**config.mk**
```make
export PLATFORM = asap7
export DESIGN_NAME = seg7_mux_scan_flat
export DESIGN_NICKNAME = d
export VERILOG_FILES = /design/src/rtl/seg7_mux_scan_if.sv /design/src/rtl/seg7_mux_scan.sv /design/src/flat_wrapper.sv
export SDC_FILE = /design/constraint.sdc
export NUM_CORES = 1
export LEC_CHECK = 0
export BUFFER_PORTS_ARGS = -buffer_cell BUFx2_ASAP7_75t_R
export CAP_MARGIN = 40
export CORE_AREA = 2 2 13.7 13.9
export CORNER = TC
export CTS_CLUSTER_SIZE = 10
export DETAILED_ROUTE_END_ITERATION = 10
export DIE_AREA = 0 0 15.7 15.9
export GPL_TIMING_DRIVEN = 0
export PLACE_DENSITY = 0.6
export REMOVE_ABC_BUFFERS = 1
export SKIP_CTS_REPAIR_TIMING = 1
export SYNTH_ARGS = -nofsm -noshare
export SYNTH_HDL_FRONTEND = slang
export SYNTH_SLANG_ARGS = --single-unit
```
**constraint.sdc**
```tcl
# times in ps, capacitances in fF
create_clock -name clk -period 717 [get_ports clk]
set_input_delay 143.4 -clock clk [delete_from_list [all_inputs] [get_ports clk]]
set_output_delay 143.4 -clock clk [all_outputs]
set_load 0.5 [all_outputs]
```
**src/rtl/seg7_mux_scan_if.sv**
```systemverilog
// Bundle between a character source and the seven-segment scan driver.
// The source side drives characters and controls; the driver side returns pins.
interface seg7_mux_scan_if #(
    parameter int N_DIGITS = 4,
    parameter int BW       = 8
);
    logic [4*N_DIGITS-1:0] chars;
    logic [N_DIGITS-1:0]   dp_in;
    logic [N_DIGITS-1:0]   digit_en;
    logic [BW-1:0]         brightness;
    logic [6:0]            display;
    logic                  dp;
    logic [N_DIGITS-1:0]   an;
    logic                  frame_start;

    modport master (
        output chars, dp_in, digit_en, brightness,
        input  display, dp, an, frame_start
    );

    modport slave (
        input  chars, dp_in, digit_en, brightness,
        output display, dp, an, frame_start
    );
endinterface

```
**src/rtl/seg7_mux_scan.sv**
```systemverilog
// N-digit seven-segment scan driver with frame-synchronous shadowing,
// dead time, per-digit enables, PWM brightness and leading-zero blanking.
module seg7_mux_scan #(
    parameter int N_DIGITS       = 4,
    parameter int DIV            = 250,
    parameter int DEAD           = 4,
    parameter int AN_ACTIVE_LOW  = 1,
    parameter int SEG_ACTIVE_LOW = 1,
    parameter int LZB            = 0,
    parameter int BW             = $clog2(DIV - DEAD + 1)
) (
    input logic           clk,
    input logic           reset,
    seg7_mux_scan_if.slave bus
);
    localparam int CW   = $clog2(DIV);
    localparam int SW   = (N_DIGITS > 1) ? $clog2(N_DIGITS) : 1;
    localparam int SPAN = DIV - DEAD;

    localparam logic [CW-1:0] CYC_MAX  = CW'(DIV - 1);
    localparam logic [SW-1:0] SLOT_MAX = SW'(N_DIGITS - 1);
    localparam logic          AN_INV   = (AN_ACTIVE_LOW != 0);
    localparam logic          SEG_INV  = (SEG_ACTIVE_LOW != 0);
    localparam logic [N_DIGITS-1:0] AN_OFF = {N_DIGITS{AN_INV}};

    logic [CW-1:0]         cyc;
    logic [SW-1:0]         slot;
    logic [4*N_DIGITS-1:0] sh_chars;
    logic [N_DIGITS-1:0]   sh_dp;
    logic [N_DIGITS-1:0]   sh_en;
    logic                  frame_start_q;
    logic [N_DIGITS-1:0]   an_q;
    logic [6:0]            disp_q;
    logic                  dp_q;

    logic                  slot_end;
    logic                  load;
    logic [N_DIGITS-1:0]   lz_blank;
    logic                  lead_zone;
    logic [3:0]            code;
    logic [6:0]            seg;
    logic                  lit;
    logic                  dp_lit;
    logic [31:0]           rel;
    logic [31:0]           lim;
    logic [N_DIGITS-1:0]   an_next;

    assign slot_end = (cyc == CYC_MAX);
    assign load     = slot_end && (slot == SLOT_MAX);

    // Blank from the top digit down until the first real glyph; digit 0 always shows.
    always_comb begin
        lz_blank  = '0;
        lead_zone = 1'b1;
        for (int i = N_DIGITS - 1; i >= 0; i--) begin
            if (sh_chars[4*i +: 4] inside {[4'd1:4'd11]})
                lead_zone = 1'b0;
            if (LZB != 0 && i != 0 && lead_zone)
                lz_blank[i] = 1'b1;
        end
    end

    always_comb begin
        code = 4'd12;
        if (sh_en[slot] && !lz_blank[slot])
            code = sh_chars[{slot, 2'b00} +: 4];
    end

    always_comb begin
        case (code)
            4'd0:    seg = 7'b1111110;
            4'd1:    seg = 7'b0110000;
            4'd2:    seg = 7'b1101101;
            4'd3:    seg = 7'b1111001;
            4'd4:    seg = 7'b0110011;
            4'd5:    seg = 7'b1011011;
            4'd6:    seg = 7'b1011111;
            4'd7:    seg = 7'b1110000;
            4'd8:    seg = 7'b1111111;
            4'd9:    seg = 7'b1111011;
            4'd10:   seg = 7'b0000001;
            4'd11:   seg = 7'b1000111;
            default: seg = 7'b0000000;
        endcase
    end

    // On-window after the dead time, clamped to the usable part of the slot.
    always_comb begin
        rel = 32'(cyc) - 32'(DEAD);
        lim = (32'(bus.brightness) > 32'(SPAN)) ? 32'(SPAN)
                                                : 32'(bus.brightness);
        lit = (32'(cyc) >= 32'(DEAD)) && (rel < lim) && sh_en[slot];
        an_next = lit ? (N_DIGITS'(1) << slot) : '0;
        dp_lit  = sh_dp[slot] && sh_en[slot];
    end

    always_ff @(posedge clk or posedge reset) begin
        if (reset) begin
            cyc           <= '0;
            slot          <= '0;
            frame_start_q <= 1'b0;
            sh_chars      <= {N_DIGITS{4'hC}};
            sh_dp         <= '0;
            sh_en         <= '0;
            an_q          <= AN_OFF;
            disp_q        <= {7{SEG_INV}};
            dp_q          <= SEG_INV;
        end else begin
            if (slot_end) begin
                cyc  <= '0;
                slot <= (slot == SLOT_MAX) ? '0 : slot + SW'(1);
            end else begin
                cyc <= cyc + CW'(1);
            end
            frame_start_q <= load;
            if (load) begin
                sh_chars <= bus.chars;
                sh_dp    <= bus.dp_in;
                sh_en    <= bus.digit_en;
            end
            an_q   <= an_next ^ AN_OFF;
            disp_q <= seg ^ {7{SEG_INV}};
            dp_q   <= dp_lit ^ SEG_INV;
        end
    end

    assign bus.an          = an_q;
    assign bus.display     = disp_q;
    assign bus.dp          = dp_q;
    assign bus.frame_start = frame_start_q;
endmodule
```
**src/flat_wrapper.sv**
```systemverilog
// flat-port wrapper written by rule: the top's interface ports become plain ports
module seg7_mux_scan_flat 
#(
    parameter int N_DIGITS       = 4,
    parameter int DIV            = 250,
    parameter int DEAD           = 4,
    parameter int AN_ACTIVE_LOW  = 1,
    parameter int SEG_ACTIVE_LOW = 1,
    parameter int LZB            = 0,
    parameter int BW             = $clog2(DIV - DEAD + 1)
)
  (clk, reset, bus_chars, bus_dp_in, bus_digit_en, bus_brightness, bus_display, bus_dp, bus_an, bus_frame_start);
  seg7_mux_scan_if #(.N_DIGITS(N_DIGITS), .BW(BW)) bus_i ();
  input logic clk;
  input logic reset;
  input wire logic [$bits(bus_i.chars)-1:0] bus_chars;
  input wire logic [$bits(bus_i.dp_in)-1:0] bus_dp_in;
  input wire logic [$bits(bus_i.digit_en)-1:0] bus_digit_en;
  input wire logic [$bits(bus_i.brightness)-1:0] bus_brightness;
  output wire logic [$bits(bus_i.display)-1:0] bus_display;
  output wire logic [$bits(bus_i.dp)-1:0] bus_dp;
  output wire logic [$bits(bus_i.an)-1:0] bus_an;
  output wire logic [$bits(bus_i.frame_start)-1:0] bus_frame_start;
  assign bus_i.chars = bus_chars;
  assign bus_i.dp_in = bus_dp_in;
  assign bus_i.digit_en = bus_digit_en;
  assign bus_i.brightness = bus_brightness;
  assign bus_display = bus_i.display;
  assign bus_dp = bus_i.dp;
  assign bus_an = bus_i.an;
  assign bus_frame_start = bus_i.frame_start;
  seg7_mux_scan #(.N_DIGITS(N_DIGITS), .DIV(DIV), .DEAD(DEAD), .AN_ACTIVE_LOW(AN_ACTIVE_LOW), .SEG_ACTIVE_LOW(SEG_ACTIVE_LOW), .LZB(LZB), .BW(BW)) u_core (.clk(clk), .reset(reset), .bus(bus_i));
endmodule
```
==> Word-level counts from Yosys, hierarchy flattened <==
Memories as Yosys holds them, arrays and structs flattened.
Index checks and enable logic that the tools add are counted.
{ "word_totals": {"ff_bits": 47, "latch_bits": 0, "ram_bits": 0, "rom_bits": 112, "word_cells": 41, "mem_count": 1} }
{ "memory_table": {"columns": ["name", "depth", "word_bits", "read_ports", "rd_ports_with_merged_regs", "write_ports", "line_no", "rtl"], "rows": [
  ["(no name shown)", 16, 7, 1, 0, 0, "seg7_mux_scan.sv:70", "case (code)"]
]} }
{ "classes": {"n_addsub": 3, "mul": 0, "div": 0, "order_cmp": 4, "eq_ne": 2, "shifts": 2, "muxes": 11, "bitwise_logic": 3, "n_reduce_logical": 6} }
{ "op_table": {"columns": ["operator", "n"], "rows": [
  ["less-than comparator 32 bit", 1],
  ["two-way mux 8 bit", 2],
  ["indexed part select 16 x 5 -> 4 bit", 1],
  ["subtractor 8 x 3 -> 9 bit, second input constant", 1],
  ["adder 8 x 1 -> 8 bit, second input constant", 1],
  ["equality test 8 bit, second input constant", 1],
  [">= comparator 8 x 3 -> 1 bit, second input constant", 1],
  ["> comparator 8 bit, second input constant", 1],
  ["two-way mux 4 bit", 2],
  ["inverter 7 bit", 1],
  ["binary-select mux 1 bit (select 2 bit)", 3],
  ["logical AND 1 bit", 5],
  ["inverter 4 bit", 1],
  ["left shift 1 x 2 -> 4 bit, first input constant", 1],
  ["less-than comparator 2 x 3 -> 1 bit, second input constant", 1],
  ["two-way mux 1 bit", 3],
  ["adder 2 x 1 -> 2 bit, second input constant", 1],
  ["equality test 2 bit, second input constant", 1],
  ["two-way mux 2 bit", 1],
  ["logical NOT 1 bit", 1],
  ["inverter 1 bit", 1]
]} }

==> Longest topological paths before layout <==
Gate-level depths: netlist of run 1.
{ "depth": {"depth_word": 7, "mapped_depth": 8} }

==> Worst setup path before layout of run 1 <==
No wires, ideal clock.
{ "synth_timing": {"kind": "in2reg", "start": "input bus_brightness[7]", "end": "register u_core.an_q[0] (netlist: u_core.bus.an[0])", "arrival_ps": 346.0, "path_slack_ps": 343.1, "cell_stages": 6, "path_buffers": 0, "cell_sequence": "AND4x1 -> OA21x2 -> NOR2x1 -> OA33x2 -> OR5x1 -> NAND2x1"} }
{ "synth_between": {"elab_chain_cells": 7} }
{ "synth_lines": {"columns": ["element", "line_no", "rtl"], "rows": [
  ["start: declaration", "flat_wrapper.sv:19", "input wire logic [$bits(bus_i.brightness)-1:0] bus_brightness;"],
  ["> comparator 8 bit", "seg7_mux_scan.sv:90", "lim = (32'(bus.brightness) > 32'(SPAN)) ? 32'(SPAN)"],
  ["two-way mux 8 bit (*)", "seg7_mux_scan.sv:90", null],
  ["less-than comparator 32 bit (*)", "seg7_mux_scan.sv:92", "lit = (32'(cyc) >= 32'(DEAD)) && (rel < lim) && sh_en[slot];"],
  ["logical AND 1 bit (*) (2 in a row)", "seg7_mux_scan.sv:92", null],
  ["two-way mux 4 bit (*)", "seg7_mux_scan.sv:93", "an_next = lit ? (N_DIGITS'(1) << slot) : '0;"],
  ["inverter 4 bit (no source line) (*)", null, null],
  ["end signal: assignment", "seg7_mux_scan.sv:121", "an_q <= an_next ^ AN_OFF;"],
  ["end: declaration", "seg7_mux_scan.sv:32", "logic [N_DIGITS-1:0] an_q;"]
]} }
Mark *: on every way between the ends. The rest lies on a longest branch, timed or not.
A chain may end at the register's enable or synchronous reset.

==> Final worst setup path of run 1 <==
{ "layout_timing": {"start": "register u_core.cyc[4]", "end": "register u_core.sh_chars[13]"} }
{ "layout_between": {"elab_chain_cells": 2} }
{ "layout_lines": {"columns": ["element", "line_no", "rtl"], "rows": [
  ["start: declaration", "seg7_mux_scan.sv:26", "logic [CW-1:0] cyc;"],
  ["start signal: assignment", "seg7_mux_scan.sv:113", "cyc <= cyc + CW'(1);"],
  ["equality test 8 bit", "seg7_mux_scan.sv:48", "assign slot_end = (cyc == CYC_MAX);"],
  ["logical AND 1 bit", "seg7_mux_scan.sv:49", "assign load = slot_end && (slot == SLOT_MAX);"],
  ["end signal: assignment", "seg7_mux_scan.sv:102", "sh_chars <= {N_DIGITS{4'hC}};"],
  ["end signal: assignment", "seg7_mux_scan.sv:117", "sh_chars <= bus.chars;"],
  ["end: declaration", "seg7_mux_scan.sv:28", "logic [4*N_DIGITS-1:0] sh_chars;"]
]} }
Every way passes these cells.

==> flow_metrics.env, run 1 <==
export IMPL_final_count_of_pins_violating_max_slew=0
export IMPL_critPathArrivalTime_ps=480
export IMPL_m4_length_um=59
export IMPL_most_frequent_cell_after_synthesis="DFFASRHQNx1_ASAP7_75t_R"
export IMPL_cts_root_buf="BUFx4_ASAP7_75t_R"
export IMPL_synth_seq_area_share_pct=44.6
export IMPL_synth_area_leaders="DFFASRHQNx1_ASAP7_75t_R 45%, NAND2x1_ASAP7_75t_R 10%, OA21x2_ASAP7_75t_R 7.7%, INVx1_ASAP7_75t_R 4.0%, OA211x2_ASAP7_75t_R 3.8%"
export IMPL_timing_worst_slew_pin_value_ps=234
export IMPL_m2Wirelength_um=288
export IMPL_detail_route_wl_per_cell_um=1.58
export IMPL_final_setup_viol_count=0
export IMPL_power_density_nw_per_um2=2160
export IMPL_hold_path_class="reg -> reg"
export IMPL_timing_slew_headroom_pct=26.7
export IMPL_critical_path_class="reg -> reg"
export IMPL_clk_insertion_delay_late_ps=60
export IMPL_yosys_area_top_type_share_pct=44.6
export IMPL_die_width_um=15.7
export IMPL_synthesized_flop_and_latch_total=47
export IMPL_gr_total_overflow=0
export IMPL_critPathTopFamily="simple AND/OR/NAND/NOR gates"
export IMPL_yosysUniqueCellTypes=30
export IMPL_fillers=698
export IMPL_detailedPlacementHpwl_um=551
export IMPL_cp_max_fo=48
export IMPL_globalRouteTotalUtil_pct=3.54
export IMPL_required_ps=760
export IMPL_synthCells=280
export IMPL_path_cells="OR3x1, OR5x1, OR3x2, NAND2x1, OA21x2"
export IMPL_detailedRoute_firstPassIterationCount=3
export IMPL_port_buffers=46
export IMPL_fmaxAchievable_ghz=2.29
export IMPL_sum_of_negative_setup_slack_ps=0
export IMPL_antennaDiodeCount=0
export IMPL_grt_setup_unrepaired="no"
export IMPL_post_synthesis_average_cell_area_um2=0.143
export IMPL_fraction_of_layout_cells_with_a_size_suffix_above_1_pct=36.5
export IMPL_cpMaxStageDelayCell="OR3x2_ASAP7_75t_R"
export IMPL_routed_vias=2534
export IMPL_async_reset_ff_share_pct=100
export IMPL_worstSetupStartpointType="flip-flop"
export IMPL_via_count_of_the_first_global_routing_pass=2418
export IMPL_cp_buffers_inverters=0
export IMPL_design_portCount=47
export IMPL_cts_tree="done"
export IMPL_critical_path_max_stage_delay_ps=116
export IMPL_routed_wire_length_um=718
export IMPL_worst_setup_path_end_kind="flip-flop"
export IMPL_cts_num_sinks=47
export IMPL_cp_num_cells=5
export IMPL_core_region_area_um2=135
export IMPL_start_util_pct=29.7
export IMPL_ys_top_cells_by_count="47 x DFFASRHQNx1_ASAP7_75t_R, 46 x NAND2x1_ASAP7_75t_R, 37 x INVx1_ASAP7_75t_R"
export IMPL_p_leak_nw=37.7
export IMPL_final_period_utilization_pct=61.0
export IMPL_fp_dieArea_um2=250
export IMPL_grt_start_max_net_pins=49
export IMPL_cts_clock_pin_slew_for_the_worst_setup_and_hold_paths_ps=30
export IMPL_place_congestion=0.523
export IMPL_commonest_register_cell_after_synthesis="DFFASRHQNx1_ASAP7_75t_R"
export IMPL_layout_core_utilization_pct=35.1
export IMPL_skew_ps=4.92
export IMPL_htree_levels=2
export IMPL_hold_viol=0
export IMPL_synthToLayoutAreaGrowth_pct=18.2
export IMPL_drtAntennaViolNets=0
export IMPL_die_y_extent_um=15.9
export IMPL_yosys_warnings=1
export IMPL_final_net_count=400
export IMPL_final_min_clock_period_ps=437
export IMPL_dr_first_iter_drc_count=35
export IMPL_tritoncts_num_buffers=5
export IMPL_drcViolationCount=0
export IMPL_grt_pass1_wl_mm=1.14
export IMPL_synth_top_area_cell="DFFASRHQNx1_ASAP7_75t_R"
export IMPL_vdd_ir_drop_max_v=0.000730
export IMPL_whs_path_depth=2
export IMPL_detail_route_vias_per_cell=5.59
export IMPL_run_status="finished, final reports clean"
export IMPL_worst_r2r_cell_count=5
export IMPL_cts_path_max_buffers=2
export IMPL_m3_wirelength_um=318
export IMPL_maxCapViolCount=0
export IMPL_mappedNetlistArea_um2=40.0
export IMPL_row_count=43
-- worst register-to-register path, stage by stage (launching register included) --
cell and delay, ps:
DFFASRHQNx1_ASAP7_75t_R 96, OR3x1_ASAP7_75t_R 56, OR5x1_ASAP7_75t_R 78, OR3x2_ASAP7_75t_R 117
NAND2x1_ASAP7_75t_R 48, OA21x2_ASAP7_75t_R 27
-- registers in the layout (all words and copies together) (netlist names) --
register / flops
u_core.sh_chars: 16
u_core.cyc: 8
u_core.bus.display: 7
u_core.bus.an: 4
u_core.sh_dp: 4
u_core.sh_en: 4
u_core.slot: 2
u_core.bus.dp: 1
u_core.bus.frame_start: 1
-- cells by family (layout without fill, tap and decap cells) --
logic type / after synthesis / in the layout / synth area share [%]
flops: 47 / 47 / 44.6
fa+ha+maj: 3 / 3 / 0.985
simple gates: 99 / 99 / 22.2
compound gates: 66 / 66 / 18.1
other cells: 1 / 47 / 0.109
buf+inv: 51 / 92 / 8.86
xor+xnor: 13 / 13 / 5.22
-- path summary, 6_finish.rpt --
check | slack [ps] | endpoint | start
max | 280 | u_core.sh_chars[13]$_DFFE_PP0P_ | u_core.cyc[4]$_DFF_PP0_
max in group asynchronous | 513 | u_core.sh_chars[15]$_DFFE_PP1P_ | reset
min in group asynchronous | 101 | u_core.sh_en[3]$_DFFE_PP0P_ | reset
min reg2reg | 69 | u_core.sh_chars[8]$_DFFE_PP0P_ | u_core.sh_chars[8]$_DFFE_PP0P_
max reg2reg | 280 | u_core.sh_chars[13]$_DFFE_PP0P_ | u_core.cyc[4]$_DFF_PP0_
min | 69 | u_core.sh_chars[8]$_DFFE_PP0P_ | u_core.sh_chars[8]$_DFFE_PP0P_
-- report_power, final --
part / switching, mW / leakage [nW] / internal (mW) / total (mW)
registers: 0 / 7.62 / 0.0492 / 0.0492
clock network: 0.0276 / 0.918 / 0.0150 / 0.0426
logic: 0.00563 / 29.1 / 0.00448 / 0.0101
-- cell usage in the layout, fill, tap and decap left out, drive strengths merged --
master     Yosys  routed
DFFASRHQN     47      47
OA211         13      13
INV           37      39
NAND2         46      46
AND5           1       1
AO21          10      10
OAI21          6       6
TIEHI          1      47
NOR2           8       8
OAI22          1       1
CKINVDC        0       1
OA221          1       1
OR5            3       3
OA21          30      30
AOI22          1       1
MAJ            3       3
AND4           5       5
AOI21          1       1
OR3           11      11
AND3           9       9
AO221          2       2
XNOR2          7       7
OA33           1       1
OR2            7       7
AND2           9       9
XOR2           6       6
BUF           14      52
-- stage by stage --
| step | hold WS, ps | setup WS (ps) | std cells | total power, mW | area [µm²] |
|---|---|---|---|---|---|
| 2_1_floorplan | 61.1 | 324 | 312 | 0.0564 | 40.1 |
| 3_3_place_gp | 67.8 | 289 | 444 | 0.0604 | 45.9 |
| 3_5_place_dp | 68.7 | 286 | 445 | 0.0611 | 46.3 |
| 4_1_cts | 69.2 | 285 | 453 | 0.103 | 47.3 |
| 5_1_grt | 70.3 | 263 | 453 | 0.106 | 47.3 |
| 6_report | 68.9 | 280 | 453 | 0.102 | 47.3 |
-- layer usage --
metal,track usage (%),vias up
M7,0,-
M6,0,0
M5,2.02,2
M4,1.53,27
M3,6.53,102
M2,7.37,1356
M1,-,1047
-- layout make-up --
type | instances | area [µm²] | area share, %
clock buffers | 5 | 0.510 | 1.08
clock inverters | 3 | 0.481 | 1.02
inverters | 37 | 1.63 | 3.46
multi-input cells | 181 | 18.6 | 39.3
flip-flops and latches | 47 | 17.8 | 37.7
well taps | 86 | 2.51 | 5.31
tie cells | 47 | 2.06 | 4.35
repair buffers | 47 | 3.67 | 7.78
Power figures use the tool's default switching activity.
==> inputs of run 2 (changes only) <==
--- a/config.mk
+++ b/config.mk
@@ -5,15 +5,16 @@
 export SDC_FILE = /design/constraint.sdc
 export NUM_CORES = 1
 export LEC_CHECK = 0
+export ABC_AREA = 1
 export BUFFER_PORTS_ARGS = -buffer_cell BUFx2_ASAP7_75t_R
 export CAP_MARGIN = 40
-export CORE_AREA = 2 2 13.7 13.9
+export CORE_AREA = 2 2 14.1 14.3
 export CORNER = TC
 export CTS_CLUSTER_SIZE = 10
 export DETAILED_ROUTE_END_ITERATION = 10
-export DIE_AREA = 0 0 15.7 15.9
+export DIE_AREA = 0 0 16.1 16.3
 export GPL_TIMING_DRIVEN = 0
-export PLACE_DENSITY = 0.6
+export PLACE_DENSITY = 0.59
 export REMOVE_ABC_BUFFERS = 1
 export SKIP_CTS_REPAIR_TIMING = 1
 export SYNTH_ARGS = -nofsm -noshare
==> constraint.sdc (replaced) <==
# times in ps, capacitances in fF
create_clock -name clk -period 450 [get_ports clk]
set_input_delay 90 -clock clk [delete_from_list [all_inputs] [get_ports clk]]
set_output_delay 90 -clock clk [all_outputs]
set_load 0.5 [all_outputs]
==> run 2 against run 1 <==
Effect of this change: sequential cell count unchanged; cell count rose by 8.8%; sequential share of layout area shrank 2.4 points; synthesized cell count increased by 13%; clock power is 70% higher; critical endpoint is now u_core.bus.display[6]$_DFF_PP1_; largest cell class unchanged; largest power group unchanged.
==> flow_metrics.env, run 2 <==
export IMPL_grt_start_max_net_pins=29
export IMPL_design_portCount=47
export IMPL_clk_insertion_delay_late_ps=59
export IMPL_fillers=740
export IMPL_post_synthesis_average_cell_area_um2=0.134
export IMPL_routed_wire_length_um=791
export IMPL_antennaDiodeCount=0
export IMPL_async_reset_ff_share_pct=100
export IMPL_hold_path_class="in -> reg"
export IMPL_fmaxAchievable_ghz=2.39
export IMPL_cts_root_buf="BUFx4_ASAP7_75t_R"
export IMPL_final_period_utilization_pct=92.9
export IMPL_design_area_um2=50.5
export IMPL_worstSetupStartpointType="flip-flop"
export IMPL_row_count=44
export IMPL_cp_buffers_inverters=0
export IMPL_fp_dieArea_um2=262
export IMPL_cts_clock_pin_slew_for_the_worst_setup_and_hold_paths_ps=28
export IMPL_path_cells="NOR2x2, AOI22x1, OAI21x1, NAND2x2, NAND2x1, NOR2x1, OAI21x1, NAND2x1"
export IMPL_whs_path_depth=2
export IMPL_die_width_um=16.1
export IMPL_via_count_of_the_first_global_routing_pass=2852
export IMPL_skew_ps=4.28
export IMPL_final_net_count=438
export IMPL_globalRouteTotalUtil_pct=3.87
export IMPL_timing_slew_headroom_pct=31.1
export IMPL_tritoncts_num_buffers=5
export IMPL_htree_levels=2
export IMPL_layout_area_seq_um2=17.8
export IMPL_run_status="finished, final reports clean"
export IMPL_critical_path_class="reg -> reg"
export IMPL_layout_common_cells="56 x INVx1_ASAP7_75t_R, 47 x DFFASRHQNx1_ASAP7_75t_R, 47 x TIEHIx1_ASAP7_75t_R"
export IMPL_core_region_area_um2=143
export IMPL_most_frequent_cell_after_synthesis="INVx1_ASAP7_75t_R"
export IMPL_sum_of_negative_setup_slack_ps=0
export IMPL_drcViolationCount=0
export IMPL_crit_reg2reg_launch="u_core.slot[0]$_DFFE_PP0P_"
export IMPL_synth_seq_area_share_pct=41.8
export IMPL_yosys_area_top_type_share_pct=41.8
export IMPL_detailedRoute_firstPassIterationCount=3
export IMPL_grt_pass1_wl_mm=1.35
export IMPL_grt_setup_unrepaired="no"
export IMPL_maxCapViolCount=0
export IMPL_cpMaxStageDelayCell="DFFASRHQNx1_ASAP7_75t_R"
export IMPL_critical_path_max_stage_delay_ps=113
export IMPL_mappedNetlistArea_um2=42.6
export IMPL_place_congestion=0.541
export IMPL_setup_slack_ps=32.0
export IMPL_routed_vias=2805
export IMPL_detail_route_wl_per_cell_um=1.60
export IMPL_hold_viol=0
export IMPL_port_buffers=46
export IMPL_biggest_register="u_core.sh_chars"
export IMPL_cts_num_sinks=47
export IMPL_cts_path_max_buffers=2
export IMPL_p_leak_nw=38.4
export IMPL_synthesized_flop_and_latch_total=47
export IMPL_dr_first_iter_drc_count=40
export IMPL_critPathArrivalTime_ps=458
export IMPL_timing_worst_slew_pin_value_ps=221
export IMPL_drtAntennaViolNets=0
export IMPL_yosys_warnings=1
export IMPL_gr_total_overflow=0
export IMPL_commonest_register_cell_after_synthesis="DFFASRHQNx1_ASAP7_75t_R"
export IMPL_worst_hold_startpoint="bus_chars[5]"
export IMPL_yosysUniqueCellTypes=31
export IMPL_required_ps=490
export IMPL_cts_tree="done"
export IMPL_critPathTopFamily="simple AND/OR/NAND/NOR gates"
export IMPL_detailedPlacementHpwl_um=636
export IMPL_synth_top_area_cell="DFFASRHQNx1_ASAP7_75t_R"
export IMPL_fraction_of_layout_cells_with_a_size_suffix_above_1_pct=20.7
export IMPL_setup_reg_to_reg_worst_slack_ps=32
export IMPL_start_util_pct=29.8
export IMPL_place_worst_setup_slack_ps=29.3
export IMPL_power_density_nw_per_um2=3330
export IMPL_fin_hold_ws_ps=50.6
export IMPL_final_setup_viol_count=0
export IMPL_timing_rr_end="u_core.bus.display[6]$_DFF_PP1_"
export IMPL_whs_endpoint="u_core.sh_chars[5]$_DFFE_PP0P_"
export IMPL_synth_area_leaders="DFFASRHQNx1_ASAP7_75t_R 42%, OAI21x1_ASAP7_75t_R 6.3%, AND3x1_ASAP7_75t_R 6.2%, NAND2x1_ASAP7_75t_R 6.0%, INVx1_ASAP7_75t_R 5.9%"
export IMPL_multi_input_comb_area_um2=20.9
export IMPL_synthToLayoutAreaGrowth_pct=18.6
export IMPL_final_count_of_pins_violating_max_slew=0
export IMPL_detail_route_vias_per_cell=5.69
export IMPL_vdd_ir_drop_max_v=0.00117
export IMPL_worst_r2r_cell_count=8
export IMPL_totalPowerFinal_mw=0.168
export IMPL_die_y_extent_um=16.3
export IMPL_ys_top_cells_by_count="57 x INVx1_ASAP7_75t_R, 47 x DFFASRHQNx1_ASAP7_75t_R, 30 x AND3x1_ASAP7_75t_R"
export IMPL_postPlaceCellArea_um2=49.6
export IMPL_synthCells=317
export IMPL_largest_reg_flops=16
export IMPL_final_min_clock_period_ps=418
export IMPL_mostFrequentLayoutCell="INVx1_ASAP7_75t_R"
export IMPL_cp_max_fo=28
export IMPL_worst_setup_path_end_kind="flip-flop"
[run 2: changes by cell type after synthesis, sizes merged, moves of 7 or more]
cell and delta:
OA211 -13, OA21 -24, AOI21 +14, NAND2 -14, NOR2 +17, NAND3 +9
OAI21 +17, AO21 +16, AND3 +21, INV +21, OR3 -8, AO22 +7
[run 2: worst reg2reg max path: cells and delay by family (launching register included)]
kind	cells	stage delay [ps]
AO/OA/AOI/OAI	3	97
flip-flops	1	113
AND/OR/NAND/NOR	5	189
[run 2: layout make-up]
class	count	area share, %
Tap cell	88	5.08
Clock buffer	6	1.41
Tie cell	47	4.07
Clock inverter	2	0.346
Inverter	58	5.25
Sequential cell	47	35.3
Multi-Input combinational cell	198	41.3
Timing Repair Buffer	47	7.27
[run 2: power by group]
group / switching, mW / internal, mW / total [mW]
logic: 0.0106 / 0.00626 / 0.0169
clock network: 0.0408 / 0.0318 / 0.0726
registers: 0 / 0.0785 / 0.0785
[run 2: per-stage QoR]
step	utilization [%]	cells
2_1_floorplan	-	350
3_3_place_gp	34.5	484
3_5_place_dp	34.7	485
4_1_cts	35.3	493
5_1_grt	35.3	493
6_report	35.3	493
[run 2: worst max path at each step]
stage                          startpoint                              end  depth (start not counted)
6_report       u_core.slot[0]$_DFFE_PP0P_  u_core.bus.display[6]$_DFF_PP1_                          8
5_1_grt        u_core.slot[0]$_DFFE_PP0P_  u_core.bus.display[6]$_DFF_PP1_                          8
4_1_cts        u_core.slot[0]$_DFFE_PP0P_  u_core.bus.display[6]$_DFF_PP1_                          8
3_5_place_dp   u_core.slot[0]$_DFFE_PP0P_  u_core.bus.display[6]$_DFF_PP1_                          8
3_3_place_gp   u_core.slot[0]$_DFFE_PP0P_  u_core.bus.display[6]$_DFF_PP1_                          8
2_1_floorplan  u_core.slot[0]$_DFFE_PP0P_  u_core.bus.display[6]$_DFF_PP1_                          8
[run 2: kinds of logic after synthesis]
| kind of cell | after synthesis | synth area share (%) |
|---|---|---|
| AOI/OAI and AO/OA | 81 | 20.7 |
| and+or+nand+nor | 111 | 26.1 |
| buffers and inverters | 71 | 9.07 |
| other | 1 | 0.103 |
| xor gates and xnor gates | 5 | 1.88 |
| adders and majority gates | 1 | 0.308 |
| DFF | 47 | 41.8 |
[run 2: per-layer routing]
| metal | wire, µm | track usage [%] |
|---|---|---|
| M2 | 316 | 8.13 |
| M4 | 61 | 1.61 |
| M6 | 0 | 0 |
| M3 | 374 | 7.77 |
| M7 | 0 | 0 |
| M5 | 38 | 1.30 |
==> inputs of run 3 (changes only) <==
--- a/config.mk
+++ b/config.mk
@@ -8,13 +8,13 @@
 export ABC_AREA = 1
 export BUFFER_PORTS_ARGS = -buffer_cell BUFx2_ASAP7_75t_R
 export CAP_MARGIN = 40
-export CORE_AREA = 2 2 14.1 14.3
+export CORE_AREA = 2 2 11 11.2
 export CORNER = TC
 export CTS_CLUSTER_SIZE = 10
 export DETAILED_ROUTE_END_ITERATION = 10
-export DIE_AREA = 0 0 16.1 16.3
+export DIE_AREA = 0 0 13 13.2
 export GPL_TIMING_DRIVEN = 0
-export PLACE_DENSITY = 0.59
+export PLACE_DENSITY = 0.87
 export REMOVE_ABC_BUFFERS = 1
 export SKIP_CTS_REPAIR_TIMING = 1
 export SYNTH_ARGS = -nofsm -noshare
==> run 3 against run 2 <==
Effect of this change: via count grew 3.1%; critical path depth is the same; non-clock buffer count is the same; routed wire length shrank 6.3%; total power shrank 6.1%; clock skew grew 1.2 ps; count of clock-buffer cells in the layout is the same; fmax shrank 0.84%; critical endpoint unchanged; largest cell class unchanged; largest power group unchanged; highest routed layer unchanged.
==> flow_metrics.env, run 3 (synthesis gave the netlist of run 2 again) <==
export IMPL_run_status="finished, final reports clean"
export IMPL_final_count_of_pins_violating_max_slew=0
export IMPL_cts_tree="done"
export IMPL_core_region_area_um2=79.4
export IMPL_required_ps=489
export IMPL_cpMaxStageDelayCell="DFFASRHQNx1_ASAP7_75t_R"
export IMPL_die_y_extent_um=13.2
export IMPL_fraction_of_layout_cells_with_a_size_suffix_above_1_pct=20.7
export IMPL_fmaxAchievable_ghz=2.37
export IMPL_gr_total_overflow=0
export IMPL_synthToLayoutAreaGrowth_pct=16.7
export IMPL_largest_reg_flops=16
export IMPL_timing_worst_slew_pin_value_ps=220
export IMPL_die_width_um=13
export IMPL_p_leak_nw=38.1
export IMPL_critPathArrivalTime_ps=461
export IMPL_layout_common_cells="56 x INVx1_ASAP7_75t_R, 51 x BUFx2_ASAP7_75t_R, 47 x DFFASRHQNx1_ASAP7_75t_R, 47 x TIEHIx1_ASAP7_75t_R, 30 x AND3x1_ASAP7_75t_R"
export IMPL_cts_root_buf="BUFx2_ASAP7_75t_R"
export IMPL_row_count=33
export IMPL_vdd_ir_drop_max_v=0.00120
export IMPL_worstSetupStartpointType="flip-flop"
export IMPL_cp_buffers_inverters=0
export IMPL_fp_dieArea_um2=172
export IMPL_sum_of_negative_setup_slack_ps=0
export IMPL_detailedRoute_firstPassIterationCount=3
export IMPL_cts_num_sinks=47
export IMPL_tritoncts_num_buffers=5
export IMPL_power_density_nw_per_um2=3170
export IMPL_postPlaceCellArea_um2=49.0
export IMPL_cts_clock_pin_slew_for_the_worst_setup_and_hold_paths_ps=44
export IMPL_mostFrequentLayoutCell="INVx1_ASAP7_75t_R"
export IMPL_cp_max_fo=28
export IMPL_htree_levels=2
export IMPL_detailedPlacementHpwl_um=589
export IMPL_critical_path_max_stage_delay_ps=118
export IMPL_drtAntennaViolNets=0
export IMPL_detail_route_wl_per_cell_um=1.57
export IMPL_start_util_pct=53.7
export IMPL_detail_route_vias_per_cell=6.14
export IMPL_clk_insertion_delay_late_ps=57
export IMPL_timing_slew_headroom_pct=31.2
export IMPL_port_buffers=46
export IMPL_skew_ps=5.49
export IMPL_grt_start_max_net_pins=29
export IMPL_routed_wire_length_um=741
export IMPL_path_cells="NOR2x2, AOI22x1, OAI21x1, NAND2x2, NAND2x1, NOR2x1, OAI21x1, NAND2x1"
export IMPL_critical_path_class="reg -> reg"
export IMPL_via_count_of_the_first_global_routing_pass=2787
export IMPL_final_min_clock_period_ps=422
export IMPL_dr_first_iter_drc_count=30
export IMPL_design_portCount=47
export IMPL_worst_setup_path_end_kind="flip-flop"
export IMPL_antennaDiodeCount=0
export IMPL_final_setup_viol_count=0
export IMPL_critPathTopFamily="simple AND/OR/NAND/NOR gates"
export IMPL_maxCapViolCount=0
export IMPL_final_period_utilization_pct=93.7
export IMPL_cts_path_max_buffers=2
export IMPL_drcViolationCount=0
export IMPL_grt_pass1_wl_mm=1.27
export IMPL_place_congestion=0.560
export IMPL_biggest_register="u_core.sh_chars"
export IMPL_final_net_count=438
export IMPL_hold_viol=0
export IMPL_grt_setup_unrepaired="no"
export IMPL_hold_path_class="in -> reg"
export IMPL_design_area_um2=49.7
export IMPL_routed_vias=2893
export IMPL_globalRouteTotalUtil_pct=5.53
run 3: layout make-up:
cell class / instances / area (µm²)
tie cells: 47 / 2.06
well taps: 66 / 1.92
repair buffers: 47 / 3.67
inverters: 58 / 2.65
clock buffers: 6 / 0.539
fillers: 418 / 29.7
clock inverters: 2 / 0.190
flip-flops and latches: 47 / 17.8
multi-input cells: 198 / 20.9
run 3: where the power goes:
group	total (mW)	internal (mW)	switching, mW
Combinational	0.0169	0.00626	0.0106
Sequential	0.0781	0.0781	0
Clock	0.0628	0.0214	0.0414
Total	0.158	0.106	0.0520
run 3: final timing paths:
path                                       startpoint                               to  slack, ps  depth (start not counted)
hold / removal                           bus_chars[4]   u_core.sh_chars[4]$_DFFE_PP0P_         46                          2
min in group asynchronous                       reset          u_core.cyc[5]$_DFF_PP0_         49                          2
setup reg to reg           u_core.slot[0]$_DFFE_PP0P_  u_core.bus.display[6]$_DFF_PP1_         28                          8
setup / recovery           u_core.slot[0]$_DFFE_PP0P_  u_core.bus.display[6]$_DFF_PP1_         28                          8
max in group asynchronous                       reset  u_core.sh_chars[15]$_DFFE_PP1P_        297                          3
hold reg to reg               u_core.cyc[0]$_DFF_PP0_          u_core.cyc[0]$_DFF_PP0_         66                          0
run 3: routing by layer:
| layer | track usage (%) | vias up | wire, µm |
|---|---|---|---|
| M5 | 2.63 | 0 | 44 |
| M4 | 1.78 | 29 | 71 |
| M2 | 11.8 | 1557 | 255 |
| M3 | 10.9 | 158 | 369 |
| M6 | 0 | 0 | 0 |
| M1 | - | 1149 | - |
| M7 | 0 | - | 0 |
run 3: stage by stage:
| stage | utilization [%] | hold slack, ps | worst slack, ps | total power, mW | std cells |
|---|---|---|---|---|---|
| 3_3_place_gp | 61.3 | 66.2 | 36.2 | 0.0968 | 462 |
| 2_1_floorplan | - | 61.5 | 71.5 | 0.0901 | 350 |
| 3_5_place_dp | 61.7 | 66.7 | 33.1 | 0.0980 | 463 |
| 5_1_grt | 62.6 | 41.6 | 12.6 | 0.163 | 471 |
| 6_report | 62.6 | 45.7 | 28.5 | 0.158 | 471 |
| 4_1_cts | 62.6 | 44.4 | 30.8 | 0.158 | 471 |
run 3: worst register-to-register path: cells and delay by family, from the launching register on:
kind / cells / stage delay [ps]
AO/OA/AOI/OAI: 3 / 99
flip-flops: 1 / 118
AND/OR/NAND/NOR: 5 / 188
